This run uses the ASAP7 PDK with modified .lib files. The gates' delay, capacitance and power values were changed, so the results differ from those of the original ASAP7. The other PDK files (.lef, .gds, wire RC) are unchanged.

$ cat config.mk
export PLATFORM = asap7
export DESIGN_NAME = sram_line_ctrl
export DESIGN_NICKNAME = d
export VERILOG_FILES = /design/src/rtl/mem_pkg.sv /design/src/rtl/sram_acc_timer.sv /design/src/rtl/sram_line_ctrl.sv
export SDC_FILE = /design/constraint.sdc
export NUM_CORES = 1
export LEC_CHECK = 0
export BUFFER_PORTS_ARGS = -buffer_cell BUFx4_ASAP7_75t_R
export CAP_MARGIN = 0
export CORE_MARGIN = 1.5
export CORE_UTILIZATION = 40
export CORNER = TC
export CTS_BUF_LIST = BUFx16f_ASAP7_75t_R
export CTS_CLUSTER_DIAMETER = 50
export DETAILED_ROUTE_END_ITERATION = 8
export HOLD_SLACK_MARGIN = 15.0
export PLACE_DENSITY = 0.71
export SYNTH_ARGS = -nofsm -noshare
export SYNTH_HDL_FRONTEND = slang
export SYNTH_SLANG_ARGS = --single-unit
export TC_NLDM_LIB_FILES = /design/modified/asap7sc7p5t_AO_RVT_TT_nldm_211120.lib /design/modified/asap7sc7p5t_INVBUF_RVT_TT_nldm_220122.lib /design/modified/asap7sc7p5t_OA_RVT_TT_nldm_211120.lib /design/modified/asap7sc7p5t_SIMPLE_RVT_TT_nldm_211120.lib /design/modified/asap7sc7p5t_SEQ_RVT_TT_nldm_220123.lib
$ cat constraint.sdc
# times in ps, capacitances in fF
create_clock -name clk -period 440 [get_ports clk]
set_input_delay 22 -clock clk [delete_from_list [all_inputs] [get_ports clk]]
set_output_delay 22 -clock clk [all_outputs]
set_load 5 [all_outputs]
$ cat src/rtl/mem_pkg.sv
// Shared definitions for the SRAM line controller slice.
// Provides the controller state encoding and the line/SRAM geometry constants.
package mem_pkg;

  typedef enum logic [1:0] {
    IDLE  = 2'd0,
    READ  = 2'd1,
    WRITE = 2'd2,
    DONE  = 2'd3
  } state_t;

  localparam int unsigned LINE_W      = 64;
  localparam int unsigned HW_PER_LINE = 4;
  localparam int unsigned SRAM_DW     = 16;

endpackage

$ cat src/rtl/sram_acc_timer.sv
// Per-access cycle timer for the SRAM line controller.
// Ports:
//   clk, rst  - clock, asynchronous active-low reset
//   start     - (re)load the counter: the next cycle is the first of a new access
//   last      - the current cycle is the last cycle of the access
//   last_nxt  - value 'last' will have in the next cycle (used to register we_n)
module sram_acc_timer #(
  parameter int unsigned ACC_CYC = 2
) (
  input  logic clk,
  input  logic rst,
  input  logic start,
  output logic last,
  output logic last_nxt
);

  localparam int unsigned CW = (ACC_CYC > 1) ? $clog2(ACC_CYC) : 1;
  localparam logic [CW-1:0] RELOAD = CW'(ACC_CYC - 1);

  logic [CW-1:0] cnt;

  always_ff @(posedge clk or negedge rst) begin
    if (!rst) begin
      cnt <= '0;
    end else if (start) begin
      cnt <= RELOAD;
    end else if (cnt != '0) begin
      cnt <= cnt - CW'(1);
    end
  end

  assign last     = (cnt == '0);
  assign last_nxt = start ? (RELOAD == '0) : (cnt <= CW'(1));

endmodule

$ cat src/rtl/sram_line_ctrl.sv
// Memory-side stage behind the data cache.
// Read miss: fetches a 64-bit line as 4 halfword SRAM reads, then strobes line_valid.
// Store: writes one 32-bit word through to SRAM as 2 halfword writes, then strobes wr_done.
// busy freezes the pipeline for the duration of every access.
// Ports:
//   clk, rst               - clock, asynchronous active-low reset
//   rd_req, wr_req         - read-miss / store request (wr_req wins when both are set)
//   addr, wr_data          - byte address and store word, latched at request
//   busy                   - pipeline freeze
//   line_valid, line_data  - one-cycle line strobe and assembled line
//   wr_done                - one-cycle store-complete strobe
//   sram_*                 - external 16-bit SRAM interface (active-low controls)
module sram_line_ctrl
  import mem_pkg::*;
#(
  parameter int unsigned SRAM_AW = 18,
  parameter int unsigned ACC_CYC = 2
) (
  input  logic                 clk,
  input  logic                 rst,
  input  logic                 rd_req,
  input  logic                 wr_req,
  input  logic [SRAM_AW:0]     addr,
  input  logic [31:0]          wr_data,
  output logic                 busy,
  output logic                 line_valid,
  output logic [LINE_W-1:0]    line_data,
  output logic                 wr_done,
  output logic [SRAM_AW-1:0]   sram_addr,
  output logic [SRAM_DW-1:0]   sram_dq_o,
  input  logic [SRAM_DW-1:0]   sram_dq_i,
  output logic                 sram_dq_oe,
  output logic                 sram_ce_n,
  output logic                 sram_oe_n,
  output logic                 sram_we_n
);

  state_t              state;
  logic [SRAM_AW-2:0]  addr_q;    // addr[SRAM_AW:2]
  logic [15:0]         wr_hi_q;
  logic [1:0]          hw;
  logic [LINE_W-1:0]   line_buf;

  logic req;
  logic acc_start;
  logic final_acc;
  logic last;
  logic last_nxt;
  logic we_n_nxt;

  // Byte offset within a word never selects a halfword.
  logic unused_addr_bits;
  assign unused_addr_bits = ^addr[1:0];

  assign req  = rd_req | wr_req;
  assign busy = ((state == IDLE) && req) || (state == READ) || (state == WRITE);

  always_comb begin
    acc_start = 1'b0;
    final_acc = (state == READ) ? (hw == 2'd3) : (hw == 2'd1);
    case (state)
      IDLE:        acc_start = req;
      READ, WRITE: acc_start = last && !final_acc;
      default:     acc_start = 1'b0;
    endcase
  end

  // we_n is registered, so it is computed from the timer's next-cycle view:
  // low on all but the last cycle of a write access (always low for 1-cycle access).
  assign we_n_nxt = (ACC_CYC == 1) ? 1'b0 : last_nxt;

  sram_acc_timer #(
    .ACC_CYC (ACC_CYC)
  ) u_timer (
    .clk      (clk),
    .rst      (rst),
    .start    (acc_start),
    .last     (last),
    .last_nxt (last_nxt)
  );

  always_ff @(posedge clk or negedge rst) begin
    if (!rst) begin
      state      <= IDLE;
      addr_q     <= '0;
      wr_hi_q    <= '0;
      hw         <= '0;
      line_buf   <= '0;
      line_valid <= 1'b0;
      line_data  <= '0;
      wr_done    <= 1'b0;
      sram_addr  <= '0;
      sram_dq_o  <= '0;
      sram_dq_oe <= 1'b0;
      sram_ce_n  <= 1'b1;
      sram_oe_n  <= 1'b1;
      sram_we_n  <= 1'b1;
    end else begin
      line_valid <= 1'b0;
      wr_done    <= 1'b0;
      case (state)
        IDLE: begin
          if (req) begin
            addr_q    <= addr[SRAM_AW:2];
            wr_hi_q   <= wr_data[31:16];
            hw        <= '0;
            sram_ce_n <= 1'b0;
            if (wr_req) begin
              state      <= WRITE;
              sram_addr  <= {addr[SRAM_AW:2], 1'b0};
              sram_dq_o  <= wr_data[15:0];
              sram_dq_oe <= 1'b1;
              sram_oe_n  <= 1'b1;
              sram_we_n  <= we_n_nxt;
            end else begin
              state      <= READ;
              sram_addr  <= {addr[SRAM_AW:3], 2'b00};
              sram_dq_oe <= 1'b0;
              sram_oe_n  <= 1'b0;
              sram_we_n  <= 1'b1;
            end
          end
        end

        READ: begin
          if (last) begin
            case (hw)
              2'd0:    line_buf[47:32] <= sram_dq_i;
              2'd1:    line_buf[63:48] <= sram_dq_i;
              2'd2:    line_buf[15:0]  <= sram_dq_i;
              default: ;
            endcase
            if (hw == 2'd3) begin
              state      <= DONE;
              line_valid <= 1'b1;
              line_data  <= {line_buf[63:32], sram_dq_i, line_buf[15:0]};
              sram_ce_n  <= 1'b1;
              sram_oe_n  <= 1'b1;
            end else begin
              hw        <= hw + 2'd1;
              sram_addr <= {addr_q[SRAM_AW-2:1], hw + 2'd1};
            end
          end
        end

        WRITE: begin
          if (last && hw == 2'd1) begin
            state      <= DONE;
            wr_done    <= 1'b1;
            sram_ce_n  <= 1'b1;
            sram_we_n  <= 1'b1;
            sram_dq_oe <= 1'b0;
          end else begin
            sram_we_n <= we_n_nxt;
            if (last) begin
              hw        <= 2'd1;
              sram_addr <= {addr_q, 1'b1};
              sram_dq_o <= wr_hi_q;
            end
          end
        end

        default: state <= IDLE;  // DONE: single strobe cycle
      endcase
    end
  end

endmodule

$ cat asap7_excerpts/config.mk
# From asap7/config.mk (excerpt)
# A value set with ?= is a default, which the design's own settings replace.
export DONT_USE_CELLS          = *x1p*_ASAP7* *xp*_ASAP7*
export DONT_USE_CELLS          += SDF* ICG*
export MIN_ROUTING_LAYER       ?= M2
export MIN_CLK_ROUTING_LAYER   ?= M4
export MAX_ROUTING_LAYER       ?= M7
$ cat asap7_excerpts/tech.lef
# From asap7/lef/asap7_tech_1x_201209.lef (excerpt)
LAYER M2
  TYPE ROUTING ;
  DIRECTION HORIZONTAL ;
  WIDTH 0.018 ;
  PITCH 0.045 0.036 ;
END M2
LAYER M3
  TYPE ROUTING ;
  DIRECTION VERTICAL ;
  PITCH 0.036 ;
  WIDTH 0.018 ;
END M3
LAYER M4
  TYPE ROUTING ;
  DIRECTION HORIZONTAL ;
  PITCH 0.048 ;
  WIDTH 0.024 ;
END M4
LAYER M5
  TYPE ROUTING ;
  DIRECTION VERTICAL ;
  PITCH 0.048 ;
  WIDTH 0.024 ;
END M5
LAYER M6
  TYPE ROUTING ;
  DIRECTION HORIZONTAL ;
  PITCH 0.064 ;
  WIDTH 0.032 ;
END M6
LAYER M7
  TYPE ROUTING ;
  DIRECTION VERTICAL ;
  PITCH 0.064 ;
  WIDTH 0.032 ;
  TYPE ROUTING ;
  DIRECTION VERTICAL ;
END M7
# From asap7/lef/asap7sc7p5t_28_R_1x_220121a.lef (excerpt)
SITE asap7sc7p5t
  CLASS CORE ;
  SIZE 0.054 BY 0.270 ;
END asap7sc7p5t
$ cat asap7_excerpts/setRC.tcl
# From asap7/setRC.tcl (excerpt)
# Resistance in kohm and capacitance in fF, per um of wire. Final timing uses extracted values instead.
set_layer_rc -layer M2 -resistance 4.62311E-02 -capacitance 1.84542E-01
set_layer_rc -layer M3 -resistance 3.63251E-02 -capacitance 1.53955E-01
set_layer_rc -layer M4 -resistance 2.03083E-02 -capacitance 1.89434E-01
set_layer_rc -layer M5 -resistance 1.93005E-02 -capacitance 1.71593E-01
set_layer_rc -layer M6 -resistance 1.18619E-02 -capacitance 1.76146E-01
set_layer_rc -layer M7 -resistance 1.25311E-02 -capacitance 1.47030E-01
set_wire_rc -signal -resistance 3.23151E-02 -capacitance 1.73323E-01
set_wire_rc -clock -resistance 5.13971E-02 -capacitance 1.44549E-01
$ cat asap7_excerpts/modified/cells.lib
/* modified .lib: these are not the original PDK's values */
/* Excerpt of the modified library that the flow read. It holds, for a selection of cell families,
   the type with the most instances after synthesis of the first run. It also covers part of the
   worst setup path after layout of the first run. Some of that path's arcs have their delay table,
   with only the index points near the path's slews and loads. The other tables are samples, cut to
   their first index points. Units and nominal conditions, the same in each file, are given once.
   Other cells, attributes and tables are omitted. */
/* /design/modified/asap7sc7p5t_AO_RVT_TT_nldm_211120.lib (modified) */
library (asap7sc7p5t_AO_RVT_TT_nldm_211120) {
  delay_model : table_lookup;
  capacitive_load_unit (1,ff);
  leakage_power_unit : "1pW";
  time_unit : "1ps";
  voltage_unit : "1V";
  nom_voltage : 0.7;
  lu_table_template (delay_template_7x7_x1) {
    variable_1 : input_net_transition;
    variable_2 : total_output_net_capacitance;
  }
  power_lut_template (power_template_7x7_x1) {
    variable_1 : input_transition_time;
    variable_2 : total_output_net_capacitance;
  }
  cell (AO21x1_ASAP7_75t_R) {
    area : 0.08748;
    leakage_power () {
      value : 116.48;
    }
    pin (Y) {
      direction : output;
      function : "(A1 * A2) + (B)";
      timing () {
        related_pin : "A1";
        timing_sense : positive_unate;
        timing_type : combinational;
        cell_rise (delay_template_7x7_x1) {
          index_1 ("5, 10");
          index_2 ("0.72, 1.44, 2.88");
          values ( \
            "17.6699, 21.1381, 27.4401", \
            "18.844, 22.3105, 28.6067" \
          );
        }
      }
      internal_power () {
        related_pin : "B";
        when : "(!A1 * !A2)";
        rise_power (power_template_7x7_x1) {
          index_1 ("5, 10, 20");
          index_2 ("0.72, 1.44");
          values ( \
            "0.0838898, 0.0872546", \
            "0.080437, 0.0836117", \
            "0.0770539, 0.0797296" \
          );
        }
      }
    }
    pin (A1) {
      direction : input;
      capacitance : 0.583826;
      rise_capacitance : 0.583826;
      fall_capacitance : 0.574853;
    }
    pin (A2) {
      direction : input;
      capacitance : 0.598521;
      rise_capacitance : 0.598521;
      fall_capacitance : 0.59809;
    }
    pin (B) {
      direction : input;
      capacitance : 0.599274;
      rise_capacitance : 0.592735;
      fall_capacitance : 0.599274;
    }
  }
}
/* /design/modified/asap7sc7p5t_INVBUF_RVT_TT_nldm_220122.lib (modified) */
library (asap7sc7p5t_INVBUF_RVT_TT_nldm_211120) {
  lu_table_template (delay_template_7x7_x1) {
    variable_1 : input_net_transition;
    variable_2 : total_output_net_capacitance;
  }
  cell (BUFx2_ASAP7_75t_R) {
    area : 0.0729;
    leakage_power () {
      value : 102.319;
    }
    pin (Y) {
      direction : output;
      function : "A";
      timing () {
        related_pin : "A";
        timing_sense : positive_unate;
        timing_type : combinational;
        cell_rise (delay_template_7x7_x1) {
          index_1 ("5, 10");
          index_2 ("1.44, 2.88");
          values ( \
            "25.0231, 29.9223", \
            "27.6498, 32.446" \
          );
        }
      }
    }
    pin (A) {
      direction : input;
      capacitance : 0.582364;
      rise_capacitance : 0.582364;
      fall_capacitance : 0.582311;
    }
  }
  cell (CKINVDCx10_ASAP7_75t_R) {
    area : 0.34992;
    pin (Y) {
      direction : output;
      function : "!A";
      timing () {
        related_pin : "A";
        timing_sense : negative_unate;
        timing_type : combinational;
        cell_rise (delay_template_7x7_x1) {
          index_1 ("40, 80");
          index_2 ("23.04, 46.08, 92.16");
          values ( \
            "29.8234, 41.677, 63.5783", \
            "40.4138, 56.5268, 80.979" \
          );
        }
      }
    }
    pin (A) {
      direction : input;
      capacitance : 6.0956;
      rise_capacitance : 6.0956;
      fall_capacitance : 6.09355;
    }
  }
  cell (INVx1_ASAP7_75t_R) {
    area : 0.04374;
    leakage_power () {
      value : 37.8575;
    }
    pin (Y) {
      direction : output;
      function : "!A";
      timing () {
        related_pin : "A";
        timing_sense : negative_unate;
        timing_type : combinational;
        cell_rise (delay_template_7x7_x1) {
          index_1 ("40, 80");
          index_2 ("2.88, 5.76, 11.52");
          values ( \
            "32.1892, 45.5566, 71.2648", \
            "44.1644, 61.9243, 88.8666" \
          );
        }
      }
    }
    pin (A) {
      direction : input;
      capacitance : 0.626127;
      rise_capacitance : 0.626127;
      fall_capacitance : 0.625843;
    }
  }
}
/* /design/modified/asap7sc7p5t_OA_RVT_TT_nldm_211120.lib (modified) */
library (asap7sc7p5t_OA_RVT_TT_nldm_211120) {
  lu_table_template (delay_template_7x7_x1) {
    variable_1 : input_net_transition;
    variable_2 : total_output_net_capacitance;
  }
  power_lut_template (power_template_7x7_x1) {
    variable_1 : input_transition_time;
    variable_2 : total_output_net_capacitance;
  }
  cell (OA21x2_ASAP7_75t_R) {
    area : 0.10206;
    leakage_power () {
      value : 268.511;
    }
    pin (Y) {
      direction : output;
      function : "(A1 * B) + (A2 * B)";
      timing () {
        related_pin : "A2";
        timing_sense : positive_unate;
        timing_type : combinational;
        cell_rise (delay_template_7x7_x1) {
          index_1 ("160, 320");
          index_2 ("1.44, 2.88");
          values ( \
            "43.2384, 46.9161", \
            "54.4668, 58.5699" \
          );
        }
      }
      internal_power () {
        related_pin : "B";
        when : "(!A1 * A2)";
        rise_power (power_template_7x7_x1) {
          index_1 ("5, 10");
          index_2 ("1.44, 2.88, 5.76");
          values ( \
            "0.104696, 0.109755, 0.114888", \
            "0.102464, 0.10737, 0.112635" \
          );
        }
      }
    }
    pin (A1) {
      direction : input;
      capacitance : 0.432654;
      rise_capacitance : 0.426773;
      fall_capacitance : 0.432654;
    }
    pin (A2) {
      direction : input;
      capacitance : 0.456215;
      rise_capacitance : 0.455461;
      fall_capacitance : 0.456215;
    }
    pin (B) {
      direction : input;
      capacitance : 0.44667;
      rise_capacitance : 0.44667;
      fall_capacitance : 0.440787;
    }
  }
}
/* /design/modified/asap7sc7p5t_SIMPLE_RVT_TT_nldm_211120.lib (modified) */
library (asap7sc7p5t_SIMPLE_RVT_TT_nldm_211120) {
  lu_table_template (delay_template_7x7_x1) {
    variable_1 : input_net_transition;
    variable_2 : total_output_net_capacitance;
  }
  cell (AND3x1_ASAP7_75t_R) {
    area : 0.08748;
    leakage_power () {
      value : 99.7524;
    }
    pin (Y) {
      direction : output;
      function : "(A * B * C)";
    }
    pin (A) {
      direction : input;
      capacitance : 0.542575;
      rise_capacitance : 0.541974;
      fall_capacitance : 0.542575;
    }
    pin (B) {
      direction : input;
      capacitance : 0.508774;
      rise_capacitance : 0.508774;
      fall_capacitance : 0.497813;
    }
    pin (C) {
      direction : input;
      capacitance : 0.508107;
      rise_capacitance : 0.508107;
      fall_capacitance : 0.496135;
    }
  }
  cell (AND4x1_ASAP7_75t_R) {
    area : 0.10206;
    pin (Y) {
      direction : output;
      function : "(A * B * C * D)";
      timing () {
        related_pin : "A";
        timing_sense : positive_unate;
        timing_type : combinational;
        cell_rise (delay_template_7x7_x1) {
          index_1 ("40, 80");
          index_2 ("1.44, 2.88");
          values ( \
            "49.4269, 58.1559", \
            "58.447, 67.3721" \
          );
        }
      }
    }
    pin (A) {
      direction : input;
      capacitance : 0.54705;
      rise_capacitance : 0.545986;
      fall_capacitance : 0.54705;
    }
    pin (B) {
      direction : input;
      capacitance : 0.508319;
      rise_capacitance : 0.508319;
      fall_capacitance : 0.497875;
    }
    pin (C) {
      direction : input;
      capacitance : 0.50536;
      rise_capacitance : 0.50536;
      fall_capacitance : 0.493203;
    }
    pin (D) {
      direction : input;
      capacitance : 0.522357;
      rise_capacitance : 0.522357;
      fall_capacitance : 0.510418;
    }
  }
  cell (NAND2x1_ASAP7_75t_R) {
    area : 0.08748;
    leakage_power () {
      value : 124.993;
    }
    pin (Y) {
      direction : output;
      function : "(!A) + (!B)";
    }
    pin (A) {
      direction : input;
      capacitance : 0.930772;
      rise_capacitance : 0.930772;
      fall_capacitance : 0.896733;
    }
    pin (B) {
      direction : input;
      capacitance : 0.930911;
      rise_capacitance : 0.929512;
      fall_capacitance : 0.930911;
    }
  }
  cell (NAND2x2_ASAP7_75t_R) {
    area : 0.1458;
    pin (Y) {
      direction : output;
      function : "(!A) + (!B)";
      timing () {
        related_pin : "B";
        timing_sense : negative_unate;
        timing_type : combinational;
        cell_fall (delay_template_7x7_x1) {
          index_1 ("40, 80");
          index_2 ("5.76, 11.52, 23.04");
          values ( \
            "22.6379, 31.9399, 47.9771", \
            "29.2269, 42.0232, 61.0086" \
          );
        }
      }
    }
    pin (A) {
      direction : input;
      capacitance : 1.80673;
      rise_capacitance : 1.80673;
      fall_capacitance : 1.73669;
    }
    pin (B) {
      direction : input;
      capacitance : 1.91715;
      rise_capacitance : 1.91585;
      fall_capacitance : 1.91715;
    }
  }
  cell (NOR2x1_ASAP7_75t_R) {
    area : 0.08748;
    leakage_power () {
      value : 105.04;
    }
    pin (Y) {
      direction : output;
      function : "(!A * !B)";
      timing () {
        related_pin : "A";
        timing_sense : negative_unate;
        timing_type : combinational;
        cell_rise (delay_template_7x7_x1) {
          index_1 ("5, 10");
          index_2 ("0.72, 1.44, 2.88");
          values ( \
            "9.30614, 12.1194, 17.6615", \
            "10.8138, 13.6492, 19.2202" \
          );
        }
      }
    }
    pin (A) {
      direction : input;
      capacitance : 1.07146;
      rise_capacitance : 1.03121;
      fall_capacitance : 1.07146;
    }
    pin (B) {
      direction : input;
      capacitance : 1.08838;
      rise_capacitance : 1.08838;
      fall_capacitance : 1.08574;
    }
  }
  cell (OR3x1_ASAP7_75t_R) {
    area : 0.08748;
    leakage_power () {
      value : 113.604;
    }
    pin (Y) {
      direction : output;
      function : "(A) + (B) + (C)";
      timing () {
        related_pin : "A";
        timing_sense : positive_unate;
        timing_type : combinational;
        cell_rise (delay_template_7x7_x1) {
          index_1 ("5, 10, 20");
          index_2 ("0.72, 1.44");
          values ( \
            "15.5665, 19.147", \
            "17.5271, 21.1008", \
            "20.8908, 24.4732" \
          );
        }
      }
    }
    pin (A) {
      direction : input;
      capacitance : 0.615169;
      rise_capacitance : 0.615169;
      fall_capacitance : 0.612988;
    }
    pin (B) {
      direction : input;
      capacitance : 0.575184;
      rise_capacitance : 0.563413;
      fall_capacitance : 0.575184;
    }
    pin (C) {
      direction : input;
      capacitance : 0.575482;
      rise_capacitance : 0.562612;
      fall_capacitance : 0.575482;
    }
  }
  cell (TIEHIx1_ASAP7_75t_R) {
    area : 0.04374;
    leakage_power () {
      value : 0.63132;
    }
    pin (H) {
      direction : output;
      function : "1";
    }
  }
  cell (XOR2x2_ASAP7_75t_R) {
    area : 0.16038;
    leakage_power () {
      value : 205.794;
    }
    pin (Y) {
      direction : output;
      function : "(A * !B) + (!A * B)";
      timing () {
        related_pin : "A";
        timing_sense : positive_unate;
        timing_type : combinational;
        when : "!B";
        cell_rise (delay_template_7x7_x1) {
          index_1 ("5, 10");
          index_2 ("1.44, 2.88");
          values ( \
            "20.3816, 23.8383", \
            "21.449, 24.9032" \
          );
        }
      }
    }
    pin (A) {
      direction : input;
      capacitance : 0.782711;
      rise_capacitance : 0.713275;
      fall_capacitance : 0.782711;
    }
    pin (B) {
      direction : input;
      capacitance : 0.826226;
      rise_capacitance : 0.826226;
      fall_capacitance : 0.819686;
    }
  }
}
/* /design/modified/asap7sc7p5t_SEQ_RVT_TT_nldm_220123.lib (modified) */
library (asap7sc7p5t_SEQ_RVT_TT_nldm_220123) {
  lu_table_template (delay_template_7x7) {
    variable_1 : input_net_transition;
    variable_2 : total_output_net_capacitance;
  }
  power_lut_template (passive_power_template_7x1) {
    variable_1 : input_transition_time;
  }
  cell (DFFASRHQNx1_ASAP7_75t_R) {
    area : 0.37908;
    leakage_power () {
      value : 334.724;
    }
    pin (QN) {
      direction : output;
      function : "IQN";
      timing () {
        related_pin : "CLK";
        timing_sense : non_unate;
        timing_type : rising_edge;
        cell_fall (delay_template_7x7) {
          index_1 ("20, 40");
          index_2 ("1.44, 2.88, 5.76");
          values ( \
            "89.768, 102.675, 121.748", \
            "97.8123, 110.723, 129.801" \
          );
        }
      }
    }
    pin (CLK) {
      direction : input;
      capacitance : 0.476786;
      rise_capacitance : 0.476786;
      fall_capacitance : 0.474929;
      internal_power () {
        when : "(!D * !RESETN * !SETN * !QN)";
        rise_power (passive_power_template_7x1) {
          index_1 ("5, 10");
          values ( \
            "0.18157, 0.179593" \
          );
        }
      }
    }
    pin (D) {
      direction : input;
      capacitance : 0.578529;
      rise_capacitance : 0.578529;
      fall_capacitance : 0.575518;
    }
    pin (RESETN) {
      direction : input;
      capacitance : 0.761984;
      rise_capacitance : 0.761984;
      fall_capacitance : 0.759444;
    }
    pin (SETN) {
      direction : input;
      capacitance : 1.11183;
      rise_capacitance : 1.10956;
      fall_capacitance : 1.11183;
    }
    ff (IQN,IQNN) {
      clear : "!SETN";
      clocked_on : "CLK";
      next_state : "!D";
      preset : "!RESETN";
    }
  }
}
The following results are with the modified .lib, not the original.
## Word-level counts from Yosys, hierarchy flattened

Cells that the tools add are included.

- Register bits: 190

- Equal/unequal tests: 13
- Multiplexer cells: 48
- $add $sub $neg: 2
- Reduce and logical (&&, ||, !) cells: 24
- Bitwise operators: 2

Operators with widths:

| cell | count |
|---|---|
| $mux W18 | 5 |
| $mux W16 | 4 |
| $pmux W18 S3 | 1 |
| $pmux W16 S2 | 1 |
| $mux W2 | 11 |
| $mux W1 | 19 |
| $reduce_and A3 Y1 | 5 |
| $ne A2 B2 Y1 const B | 6 |
| $pmux W2 S3 | 2 |
| $reduce_and A5 Y1 | 2 |
| $pmux W1 S2 | 4 |
| $reduce_and A4 Y1 | 2 |
| $eq A2 B2 Y1 const B | 3 |
| $reduce_and A6 Y1 | 1 |
| $eq A2 B1 Y1 const B | 2 |
| $logic_not A2 Y1 | 2 |
| $ne A2 B1 Y1 const B | 2 |
| $reduce_and A2 Y1 | 2 |
| $reduce_bool A2 Y1 | 2 |
| $logic_and A1 B1 Y1 | 3 |
| $pmux W1 S3 | 1 |
| $reduce_bool A3 Y1 | 1 |
| $add A2 B1 Y2 const B | 1 |
| $logic_or A1 B1 Y1 | 2 |
| other kinds (5) | 5 |

## Depth between registers and ports, before layout

Gate-level depths: netlist of the first run.

- Depth in word-level cells: 9
- Mapped depth: 8

## Cells and area by module

Synthesis of the first run repeated with hierarchy kept, for this count alone.

- Cell total of the unflattened synthesis: 851
- Area total of the unflattened synthesis: 128.800 µm²

By module, submodules not included:

| module | instances | sequential area each (µm²) | cells each | area an instance (µm²) |
|---|---|---|---|---|
| sram_line_ctrl | 1 | 71.267 | 848 | 128.319 |
| sram_acc_timer | 1 | 0.379 | 3 | 0.481 |

## Worst setup path before layout of the first run

No wires, ideal clock.

- Path kind: reg2reg
- From: register hw[1]
- To: register line_data[10]
- Path buffers: 3
- Data arrival time: 340.2 ps
- Period minus slack after synthesis: 367.0 ps
- Cell stages (with the launch flop): 9
- Path slack: 73.0 ps
- Path through: DFFASRHQNx1 -> INVx1 -> AND4x1 -> BUFx6f -> NAND2x2 -> INVx5 -> BUFx12f -> BUFx6f -> OA21x2

- Word-level cells in the longest chain between the ends: 2

Ends and longest elaborated chain:

| what | line | source |
|---|---|---|
| from (decl) | sram_line_ctrl.sv:41 | `logic [1:0] hw;` |
| from (signal assigned) | sram_line_ctrl.sv:140 | `hw <= hw + 2'd1;` |
| $eq A2 B2 Y1 | sram_line_ctrl.sv:133 | `if (hw == 2'd3) begin` |
| $reduce_and A3 Y1 (no line) | -- |  |
| to (signal assigned) | sram_line_ctrl.sv:136 | `line_data <= {line_buf[63:32], sram_dq_i, line_buf[15:0]};` |
| to (decl) | sram_line_ctrl.sv:27 | `output logic [LINE_W-1:0] line_data,` |

No other way between the ends.
A chain may end at the register's enable or synchronous reset.

## Final worst setup path of the first run

- From: register hw[1]
- To: register line_data[8]

Same word-level chain as after synthesis.

## The excerpt's cells in the synthesized netlist of the first run

Instances and area:

| library cell | count | area of all instances (µm²) |
|---|---|---|
| DFFASRHQNx1 | 189 | 71.646 |
| INVx1 | 110 | 4.811 |
| AO21x1 | 102 | 8.923 |
| OA21x2 | 84 | 8.573 |
| NOR2x1 | 83 | 7.261 |
| NAND2x1 | 82 | 7.173 |
| BUFx2 | 32 | 2.333 |
| AND3x1 | 20 | 1.750 |
| AND4x1 | 3 | 0.306 |
| XOR2x2 | 2 | 0.321 |
| OR3x1 | 2 | 0.175 |
| NAND2x2 | 1 | 0.146 |
| TIEHIx1 | 1 | 0.044 |
| types not in the excerpt (17) | 93 | 10.731 |
| all cells | 804 | 124.192 |

## Cell delays on the worst setup path of the routed design of the first run

With extracted wires. A load is pins plus wire; the timer also models wire resistance, so a delay can differ from the table's value at that load.

- Path kind: reg2reg
- Launch clock arrival: 96.7 ps

Arc by arc:

| library cell | timing arc | transitions | wire delay to the input (ps) | slew at the input (ps) | load (fF) | cell delay (ps) |
|---|---|---|---|---|---|---|
| DFFASRHQNx1 | CLK to QN | rise to fall | 0.0 | 21.7 | 3.52 | 107.5 |
| INVx1 | A to Y | fall to rise | 0.2 | 61.3 | 3.07 | 39.5 |
| AND4x1 | A to Y | rise to rise | 0.1 | 47.3 | 2.69 | 58.6 |
| NAND2x2 | B to Y | rise to fall | 0.2 | 41.5 | 18.55 | 39.5 |
| CKINVDCx10 | A to Y | fall to rise | 5.6 | 75.2 | 78.81 | 42.2 |
| OA21x2 | A2 to Y | rise to rise | 76.2 | 256.7 | 0.75 | 48.1 |

- Data arrival time: 514.4 ps
- Required time: 506.1 ps
- Path slack: -8.3 ps

The following results are with the modified .lib, not the original.
==> reports/qor.txt, run 1 <==
Status: finished, violations left
Failing checks: setup timing
CP Cell Sequence: INVx1 -> AND4x1 -> NAND2x2 -> CKINVDCx10 -> OA21x2
Post-synthesis compound-gate area fraction: 20.1%
Die X: 20.6 um
Unique masters post-synth: 30
Crit end category: register
Int Power: 1.14 mW
R2r worst-path depth: 5
Std-Cell Rows: 64
M2 wire length: 1.08 mm
Sequential cell area: 71.6 sq um
Top cells by area, synth: DFFASRHQNx1 (58%), AO21x1 (7.2%), OA21x2 (6.9%)
Layout net count: 1398
Die ar.: 425 sq um
Register share of total power: 29.4%
Die Ht: 20.6 um
Dpl hpwl: 1.90 mm
Proportion of layout cells with a drive suffix above 1: 38.5%
WL final: 2.84 mm
Vias in the first global route: 8116
Gate power share: 50.5%
Critical Path Source: hw[1]
Fin. Hold Viols: 0
Lkg Pwr: 135 nW
CTS H-Tree Depth: 4
CTS Root Cell: BUFx16f
M4 routed WL: 323 um
PortBufs: 173
Multi-input combinational cell area: 43.0 sq um
Worst-case clock skew: 9.55 ps
Core Util, Final: 56.9%
Via Count: 9160
Post-DRT Antenna Nets: 0
Fin crit share: 102%
Pwr per Cell Area: 12800 nW/um^2
Async set-reset flop share out of synthesis: 100%
CTS tree: built
Clock Power Share: 20.1%
P_sw: 1.07 mW
Endpoints failing setup: 15
HP Class: in2reg
CP endpoint: line_data[8]
Synthesized area: 124 sq um
Post-Syn Area per Cell: 0.154 sq um
Area post-placement: 152 sq um
FF-to-FF Start: hw[1]
Share of the synthesized area in the top cell type: 57.7%
Xor/xnor cell area share of the yosys netlist: 0.258%
Reg2Reg Capture Point: line_data[8]
Hold Startpoint: addr[5]
Max-cap viol count: 0
Simple-gate share of the synthesized area: 14.2%
DR WL M3: 1.36 mm
Total negative slack: -64.7 ps
Initial core utilization: 40.8%
Filler instances: 1519
Max FO, Critical Path: 98
Commonest non-fill, non-tap cells in the layout: DFFASRHQNx1 (189), TIEHIx1 (189), BUFx2 (172), BUFx4 (172), INVx1 (110)
Area growth, synth to finish: 39.3%
Fin worst setup slack: -8.33 ps
Pre-CTS setup slack: 7.65 ps
Num CTS Buffers: 17
Peak supply drop: 4.66 mV
Gr usage total: 8.12%
Cell taking the most area after synthesis: DFFASRHQNx1
WL per Instance: 1.93 um
Synthesized instance count: 804
Drt via density: 6.24
First-pass GRT wire length: 4.45 mm
Largest net degree at the start of global routing: 99
Delay of the slowest cell on the worst path: 108 ps
Final RePlAce weighted congestion: 0.548
Router iterations before antenna repair: 4
Clk sinks: 189
Io pins: 176
Slowest CP cell: DFFASRHQNx1
Final Critical Period: 448 ps
Adder-cell share of the synthesized area: 0%
Relative slew slack: 19.8%
Reg2Reg Setup Slack: -8 ps
Crit path arrival time: 514 ps
Ys Warns: 1
Ys flop type: DFFASRHQNx1
Fin cells: 1468
Gr ovfl total: 0
RSZ-0062 raised after global routing: false
Crit path kind: reg2reg
Final Max Slew Viols: 0
Placeable Area: 304 sq um
CP startpoint kind: register
Post-synthesis sequential area ratio: 57.7%
DR iter-0 viols: 252
ANT cells: 0
Worst skew pair latency: 97 ps
Largest family of logic cells by synthesized area: compound AO/OA/AOI/OAI gates
CTS clk-pin slew, worst paths: 22 ps
FF+latch count, synth: 189
Maximum clock rate: 2230 MHz
Worst-Margin Slew: 257 ps
Worst path required time: 506 ps
Drc violations: 0
Switching Share: 48.4%
Final Cell Area: 173 sq um
Max Buffers Root-to-Sink: 2
Inst Count DP: 1260
metal layers:
| metal | up-vias | part of all wire [%] | global-route usage [%] |
|---|---|---|---|
| M6 | 0 | 0 | 0 |
| M5 | 0 | 2.5 | 1.88 |
| M4 | 96 | 11 | 3.13 |
| M2 | 5110 | 38 | 19.3 |
| M3 | 527 | 48 | 15.6 |
| M1 | 3427 | - | - |
| M7 | - | 0 | 0 |
state kept, by name (all words and copies together) (netlist names), 2 cells and up:
signal	cells
line_data	64
line_buf	48
sram_addr	18
addr_q	17
sram_dq_o	16
wr_hi_q	16
state	2
metrics by stage:
step	hold slack [ps]	power [mW]
after floorplan	-15.9	1.47
after global placement	52.9	1.72
after detailed placement	49.2	1.73
after CTS	15.4	2.23
after global routing	17.2	2.32
final	18.1	2.22
worst max-delay path: cells and delay by family, from the launching register on:
kind                   cells  cell delay [ps]
AND/OR/NAND/NOR            2               98
buffers and inverters      2               82
AO/OA/AOI/OAI              1               48
flip-flops                 1              107
cells by family (layout without fill, tap and decap cells):
group                  after synthesis  count (layout)
AO/OA/AOI/OAI                      249             249
other                                1             189
XOR/XNOR                             2               2
flip-flops                         189             189
AND/OR/NAND/NOR                    198             198
buffers and inverters              165             513
cell type report:
cell class	count	area share (%)
Tap cell	128	2.16
Multi-Input combinational cell	449	24.9
Sequential cell	189	41.4
Clock buffer	17	3.15
Timing Repair Buffer	368	19.1
Inverter	113	3.07
Clock inverter	15	1.48
Tie cell	189	4.78
repair_timing:
action                                  CTS  global route
pin swaps                                 0             0
hold endpoints to repair                234             0
hold buffers                            173             0
cloned                                    0             0
setup buffers                             0             3
endpoints found under the setup margin   21            47
Yosys cell counts (all sizes together), types with 2 or more instances:
cell type,instances
OA211,20
NOR2,83
AO22,2
AO21,102
AOI21,32
AO221,2
OAI21,5
BUF,52
OR3,2
AND4,3
AND3,20
AND2,4
NAND2,83
OA21,84
DFFASRHQN,189
XOR2,2
INV,113
power by group through the flow:
stage	Combinational [mW]	Clock, mW	Sequential [mW]
3_5_place_dp	1.06	0	0.662
5_1_grt	1.18	0.466	0.665
2_1_floorplan	0.827	0	0.645
4_1_cts	1.12	0.451	0.655
6_report	1.12	0.445	0.653
3_3_place_gp	1.05	0	0.661
worst min path at each step:
stage / slack, ps / to / depth (start not counted)
floorplan: -16 / sram_ce_n / 0
global placement: 53 / wr_hi_q[6] / 1
detailed placement: 49 / wr_hi_q[6] / 1
CTS: 15 / addr_q[3] / 4
global route: 17 / addr_q[3] / 4
finish: 18 / addr_q[3] / 4
Note: power is estimated with default switching activity, not from simulation.
==> run 2: changes to the inputs <==
- PLACE_DENSITY: 0.71 -> 0.73
- clock period: 440 -> 370 ps (I/O delays scaled with it)
The following results are with the modified .lib, not the original.
==> reports/qor.txt, run 2 (synthesis results as in run 1) <==
HP Class: in2reg
Delay of the slowest cell on the worst path: 97 ps (-10 ps)
RSZ-0062 raised after global routing: true
Max Buffers Root-to-Sink: 2 (unchanged)
Router iterations before antenna repair: 4 (unchanged)
M4 routed WL: 368 um (+14%)
Register share of total power: 29.5% (about the same)
CTS tree: built
Crit end category: register
Lkg Pwr: 139 nW (+3.1%)
Int Power: 1.36 mW (+19%)
Worst-Margin Slew: 223 ps (-33.7 ps)
Largest register by flop count: line_data
Status: completed
Max FO, Critical Path: 8 (-92%)
Biggest registers after layout: line_data: 64 flops, line_buf: 48 flops, sram_addr: 18 flops
DR WL M3: 1.44 mm (+6.2%)
Slowest CP cell: DFFASRHQNx1
Initial core utilization: 40.8% (unchanged)
Relative slew slack: 30.3% (+11 points)
Final RePlAce weighted congestion: 0.551 (+0.44%)
Total negative slack: 0 ps (+64.7 ps)
Num CTS Buffers: 17 (unchanged)
Placeable Area: 304 sq um (unchanged)
Clock Power Share: 19.4% (-0.7 points)
CP bufs+invs: 3 (+1)
Dpl hpwl: 1.96 mm (+3.0%)
Endpoints failing setup: 0 (-15)
DR iter-0 viols: 239 (-5.2%)
Gr usage total: 8.24% (+0.12 points)
Gate power share: 51.1% (+0.6 points)
CP Cell Sequence: BUFx6f -> BUFx6f -> OR5x1 -> BUFx10 -> NAND2x1 -> OA21x2
Commonest non-fill, non-tap cells in the layout: DFFASRHQNx1 (189), TIEHIx1 (189), BUFx2 (173), BUFx4 (172), INVx1 (110)
Gr ovfl total: 0 (unchanged)
Filler instances: 1387 (-8.7%)
CTS clk-pin slew, worst paths: 21 ps (about the same)
Die X: 20.6 um (unchanged)
Final Critical Period: 363 ps (-85.7 ps)
Clk sinks: 189 (unchanged)
Pwr per Cell Area: 15000 nW/um^2 (+17%)
WL final: 2.94 mm (+3.6%)
P_sw: 1.27 mW (+18%)
Die Ht: 20.6 um (unchanged)
Io pins: 176 (unchanged)
CTS H-Tree Depth: 4 (unchanged)
Area growth, synth to finish: 41.6%
Maximum clock rate: 2760 MHz (+24%)
M2 wire length: 1.07 mm (-1.1%)
Most frequent cell on the critical path: BUFx6f
ANT cells: 0 (unchanged)
Drc violations: 0 (unchanged)
Drt via density: 6.31 (+1.1%)
Final Max Slew Viols: 0 (unchanged)
Crit path kind: reg2reg
Core Util, Final: 57.8% (+0.92 points)
Worst skew pair latency: 96 ps (about the same)
Switching Share: 48.4% (about the same)
PortBufs: 173 (unchanged)
Largest net degree at the start of global routing: 74 (-25%)
Fin. Hold Viols: 0 (unchanged)
Layout net count: 1421 (+1.6%)
Crit path arrival time: 430 ps (-84 ps)
Vias in the first global route: 8525 (+5.0%)
CP startpoint kind: register
Proportion of layout cells with a drive suffix above 1: 39.7% (+1.2 points)
Worst path required time: 437 ps (-69 ps)
First-pass GRT wire length: 4.56 mm (+2.5%)
WL per Instance: 1.97 um (+2.0%)
Kind of cell adding the most delay to the critical path: buffers and inverters
Fin crit share: 98.0% (-3.9 points)
Via Count: 9409 (+2.7%)
Worst-case clock skew: 8.29 ps (-1.26 ps)
Peak supply drop: 5.73 mV (+23%)
Max-cap viol count: 0 (unchanged)
PnR Total Power: 2.63 mW (+18%)
Max reg flops: 64 (unchanged)
Post-DRT Antenna Nets: 0 (unchanged)
CTS Root Cell: BUFx16f
Die ar.: 425 sq um (unchanged)
Std-Cell Rows: 64 (unchanged)
-- run 2: cell types whose count changed in the layout (fill, tap and decap cells not counted), sizes merged --
cell	before	now
CKINVDC	5	4
BUF	385	408
INV	123	124
-- run 2: worst paths after layout --
kind | from | endpoint | slack [ps] | depth (start not counted)
worst max-delay path | state[0] | line_buf[9] | 7 | 6
worst min-delay path | sram_dq_i[1] | line_buf[1] | 20 | 4
worst max register to register | state[0] | line_buf[9] | 7 | 6
worst min register to register | sram_addr[10] | sram_addr[10] | 79 | 1
max in group asynchronous | rst | sram_ce_n | 175 | 5
min in group asynchronous | rst | line_buf[2] | 39 | 5
-- run 2: per-layer routing --
layer  track usage (%)  up-vias  share of wire [%]
M1                   -     3473                  -
M2                19.0     5178                 36
M3                16.5      668                 49
M4                3.32       88                 13
M5                1.47        2                1.9
M6                   0        0                  0
M7                   0        -                  0
-- run 2: final cells by class --
class | instances | area, sq um | share of cell area, %
multi-input combinational | 449 | 43.1 | 24.5
inverter | 113 | 5.06 | 2.88
tap | 128 | 3.73 | 2.12
tie | 189 | 8.27 | 4.70
clock buffer | 17 | 5.45 | 3.10
sequential | 189 | 71.6 | 40.7
clock inverter | 15 | 2.41 | 1.37
timing repair buffer | 391 | 36.1 | 20.6
-- run 2: what timing repair did --
action,CTS,global route
pin swaps,0,2
hold buffers,174,0
endpoints found under the setup margin,1,36
gates cloned,0,4
endpoints found under the hold margin,209,0
setup buffers,6,2
-- run 2: stage by stage --
step | worst slack [ps] | cells | hold WS, ps | instance area, sq um
3_5_place_dp | 8.14 | 1273 | 44.8 | 153
4_1_cts | 4.53 | 1485 | 17.8 | 175
5_1_grt | -3.82 | 1491 | 19.4 | 176
3_3_place_gp | 15.0 | 1273 | 42.7 | 153
2_1_floorplan | 2.99 | 992 | -19.4 | 132
6_report | 7.40 | 1491 | 20.4 | 176
-- run 2: power by group through the flow --
| stage | Combinational [mW] | Sequential [mW] | Clock [mW] |
|---|---|---|---|
| 2_1_floorplan | 0.984 | 0.767 | 0 |
| 3_3_place_gp | 1.26 | 0.783 | 0 |
| 3_5_place_dp | 1.28 | 0.784 | 0 |
| 4_1_cts | 1.32 | 0.775 | 0.517 |
| 5_1_grt | 1.42 | 0.789 | 0.534 |
| 6_report | 1.34 | 0.776 | 0.510 |
-- run 2: worst reg2reg max path: stages (launching register included) --
cell and delay, ps:
DFFASRHQNx1 97, BUFx6f 46, BUFx6f 33, OR5x1 65, BUFx10 56, NAND2x1 17, OA21x2 22
==> run 3: changes to the inputs <==
- MAX_ROUTING_LAYER: not set -> M5
The following results are with the modified .lib, not the original.
==> reports/qor.txt, run 3 (synthesis results as in run 1) <==
Drt via density: 6.29 (-0.26%)
Worst-case clock skew: 8.69 ps (+0.400 ps)
Crit end category: register
Lkg Pwr: 139 nW (about the same)
WHS Endpoint: line_buf[1]
Die ar.: 425 sq um (unchanged)
CP Cell Sequence: BUFx6f -> BUFx6f -> OR5x1 -> BUFx10 -> NAND2x1 -> OA21x2
Worst path required time: 436 ps (about the same)
Peak supply drop: 5.94 mV (+3.7%)
Max FO, Critical Path: 8 (unchanged)
Most frequent cell on the critical path: BUFx6f
Max Buffers Root-to-Sink: 2 (unchanged)
DR iter-0 viols: 269 (+13%)
Maximum clock rate: 2720 MHz (-1.4%)
Reg2Reg Setup Slack: 2 ps (-5 ps)
Largest net degree at the start of global routing: 74 (unchanged)
CTS tree: built
CP startpoint kind: register
Biggest registers after layout: line_data: 64 flops, line_buf: 48 flops, sram_addr: 18 flops
Top layer in use: M5
Status: completed
M2 wire length: 1.08 mm (+1.1%)
ANT cells: 0 (unchanged)
CTS Root Cell: BUFx16f
Die X: 20.6 um (unchanged)
Proportion of layout cells with a drive suffix above 1: 39.6% (-0.13 points)
Vias in the first global route: 8523 (-0.023%)
CP bufs+invs: 3 (unchanged)
Final Max Slew Viols: 0 (unchanged)
Gr ovfl total: 0 (unchanged)
Relative slew slack: 37.3% (+7.0 points)
Commonest non-fill, non-tap cells in the layout: DFFASRHQNx1 (189), TIEHIx1 (189), BUFx4 (172), BUFx2 (171), INVx1 (110)
Die Ht: 20.6 um (unchanged)
CTS H-Tree Depth: 4 (unchanged)
Gr usage total: 10.8% (+2.6 points)
DR WL M3: 1.46 mm (+0.83%)
CTS clk-pin slew, worst paths: 22 ps (about the same)
Router iterations before antenna repair: 4 (unchanged)
First-pass GRT wire length: 4.56 mm (unchanged)
Post-DRT Antenna Nets: 0 (unchanged)
Reg2Reg Capture Point: line_buf[3]
Core Util, Final: 57.7% (-0.14 points)
WL per Instance: 1.98 um (+0.41%)
Max-cap viol count: 0 (unchanged)
Dpl hpwl: 1.96 mm (+0.12%)
Max reg flops: 64 (unchanged)
Drc violations: 0 (unchanged)
Final Cell Area: 175 sq um (-0.24%)
Fin. Hold Viols: 0 (unchanged)
Via Count: 9366 (-0.46%)
Crit path arrival time: 434 ps (+4 ps)
Delay of the slowest cell on the worst path: 104 ps (+7 ps)
WL final: 2.94 mm (+0.20%)
Worst skew pair latency: 95 ps (about the same)
Kind of cell adding the most delay to the critical path: buffers and inverters
Layout net count: 1418 (-0.21%)
Final RePlAce weighted congestion: 0.587 (+6.6%)
Worst-Margin Slew: 200 ps (-22.5 ps)
Endpoints failing setup: 0 (unchanged)
Fin crit share: 99.4% (+1.4 points)
Num CTS Buffers: 17 (unchanged)
HP Class: in2reg
Hold path cells: 4 (unchanged)
M4 routed WL: 347 um (-5.7%)
Area growth, synth to finish: 41.2%
PortBufs: 173 (unchanged)
Final Critical Period: 368 ps (+5.23 ps)
Std-Cell Rows: 64 (unchanged)
Hold Startpoint: sram_dq_i[1]
Largest register by flop count: line_data
Initial core utilization: 40.8% (unchanged)
Crit path kind: reg2reg
Slowest CP cell: DFFASRHQNx1
Io pins: 176 (unchanged)
Filler instances: 1442 (+4.0%)
RSZ-0062 raised after global routing: true
R2r worst-path depth: 6 (unchanged)
Area post-placement: 153 sq um (unchanged)
Pwr per Cell Area: 15200 nW/um^2 (+1.8%)
Clk sinks: 189 (unchanged)
Placeable Area: 304 sq um (unchanged)
FF-to-FF Start: state[0]
[run 3: changes by cell type in the layout (fill, tap and decap cells not counted), sizes merged]
cell     before  now
BUF         408  405
CKINVDC       4    3
INV         124  125
[run 3: where the power goes]
| part | switching [mW] | leakage, nW | internal (mW) |
|---|---|---|---|
| Clock | 0.285 | 7.97 | 0.224 |
| Combinational | 0.840 | 95.6 | 0.544 |
| Sequential | 0.164 | 35.5 | 0.613 |
| Total | 1.29 | 139 | 1.38 |
[run 3: metal layers]
metal  vias to the layer above  track usage (%)
M1                        3467                -
M2                        5182             19.0
M3                         624             16.8
M4                          93             3.31
M5                           0             1.57
M6                           0                -
M7                           -                -
[run 3: layout make-up]
type / count / area, sq um / share of cell area (%)
sequential: 189 / 71.6 / 40.8
multi-input combinational: 449 / 43.1 / 24.6
timing repair buffer: 388 / 35.9 / 20.5
tie: 189 / 8.27 / 4.71
clock buffer: 17 / 5.45 / 3.11
inverter: 113 / 5.06 / 2.88
tap: 128 / 3.73 / 2.13
clock inverter: 15 / 2.19 / 1.25
[run 3: how the worst max path moves through the flow]
| stage | start | end | cells past startpoint |
|---|---|---|---|
| floorplan | hw[1] | line_data[10] | 8 |
| global placement | state[1] | sram_addr[11] | 6 |
| detailed placement | state[1] | sram_addr[15] | 6 |
| CTS | state[0] | line_buf[3] | 6 |
| global route | state[0] | line_buf[3] | 6 |
| finish | state[0] | line_buf[3] | 6 |
[run 3: stage by stage]
step                      TNS, ps  cells  worst slack (ps)  hold slack, ps  power (mW)
after floorplan                 0    992              2.99           -19.4        1.75
after global placement          0   1273              14.8            42.6        2.05
after detailed placement        0   1273              10.8            43.3        2.06
after CTS                       0   1482             0.874            18.9        2.65
after global routing        -44.7   1488             -4.66            19.7        2.78
final                           0   1488              2.17            22.6        2.67
[run 3: tightest hold or removal path, stage by stage]
cell,delay [ps]
BUFx2,22
BUFx4,37
BUFx2,37
OA21x2,25
[run 3: timing repair]
action | CTS | global route
endpoints found under the hold margin | 208 | 0
setup buffers | 6 | 3
pin swaps | 0 | 1
gates cloned | 0 | 3
setup endpoints to repair | 1 | 63
hold buffers | 171 | 0
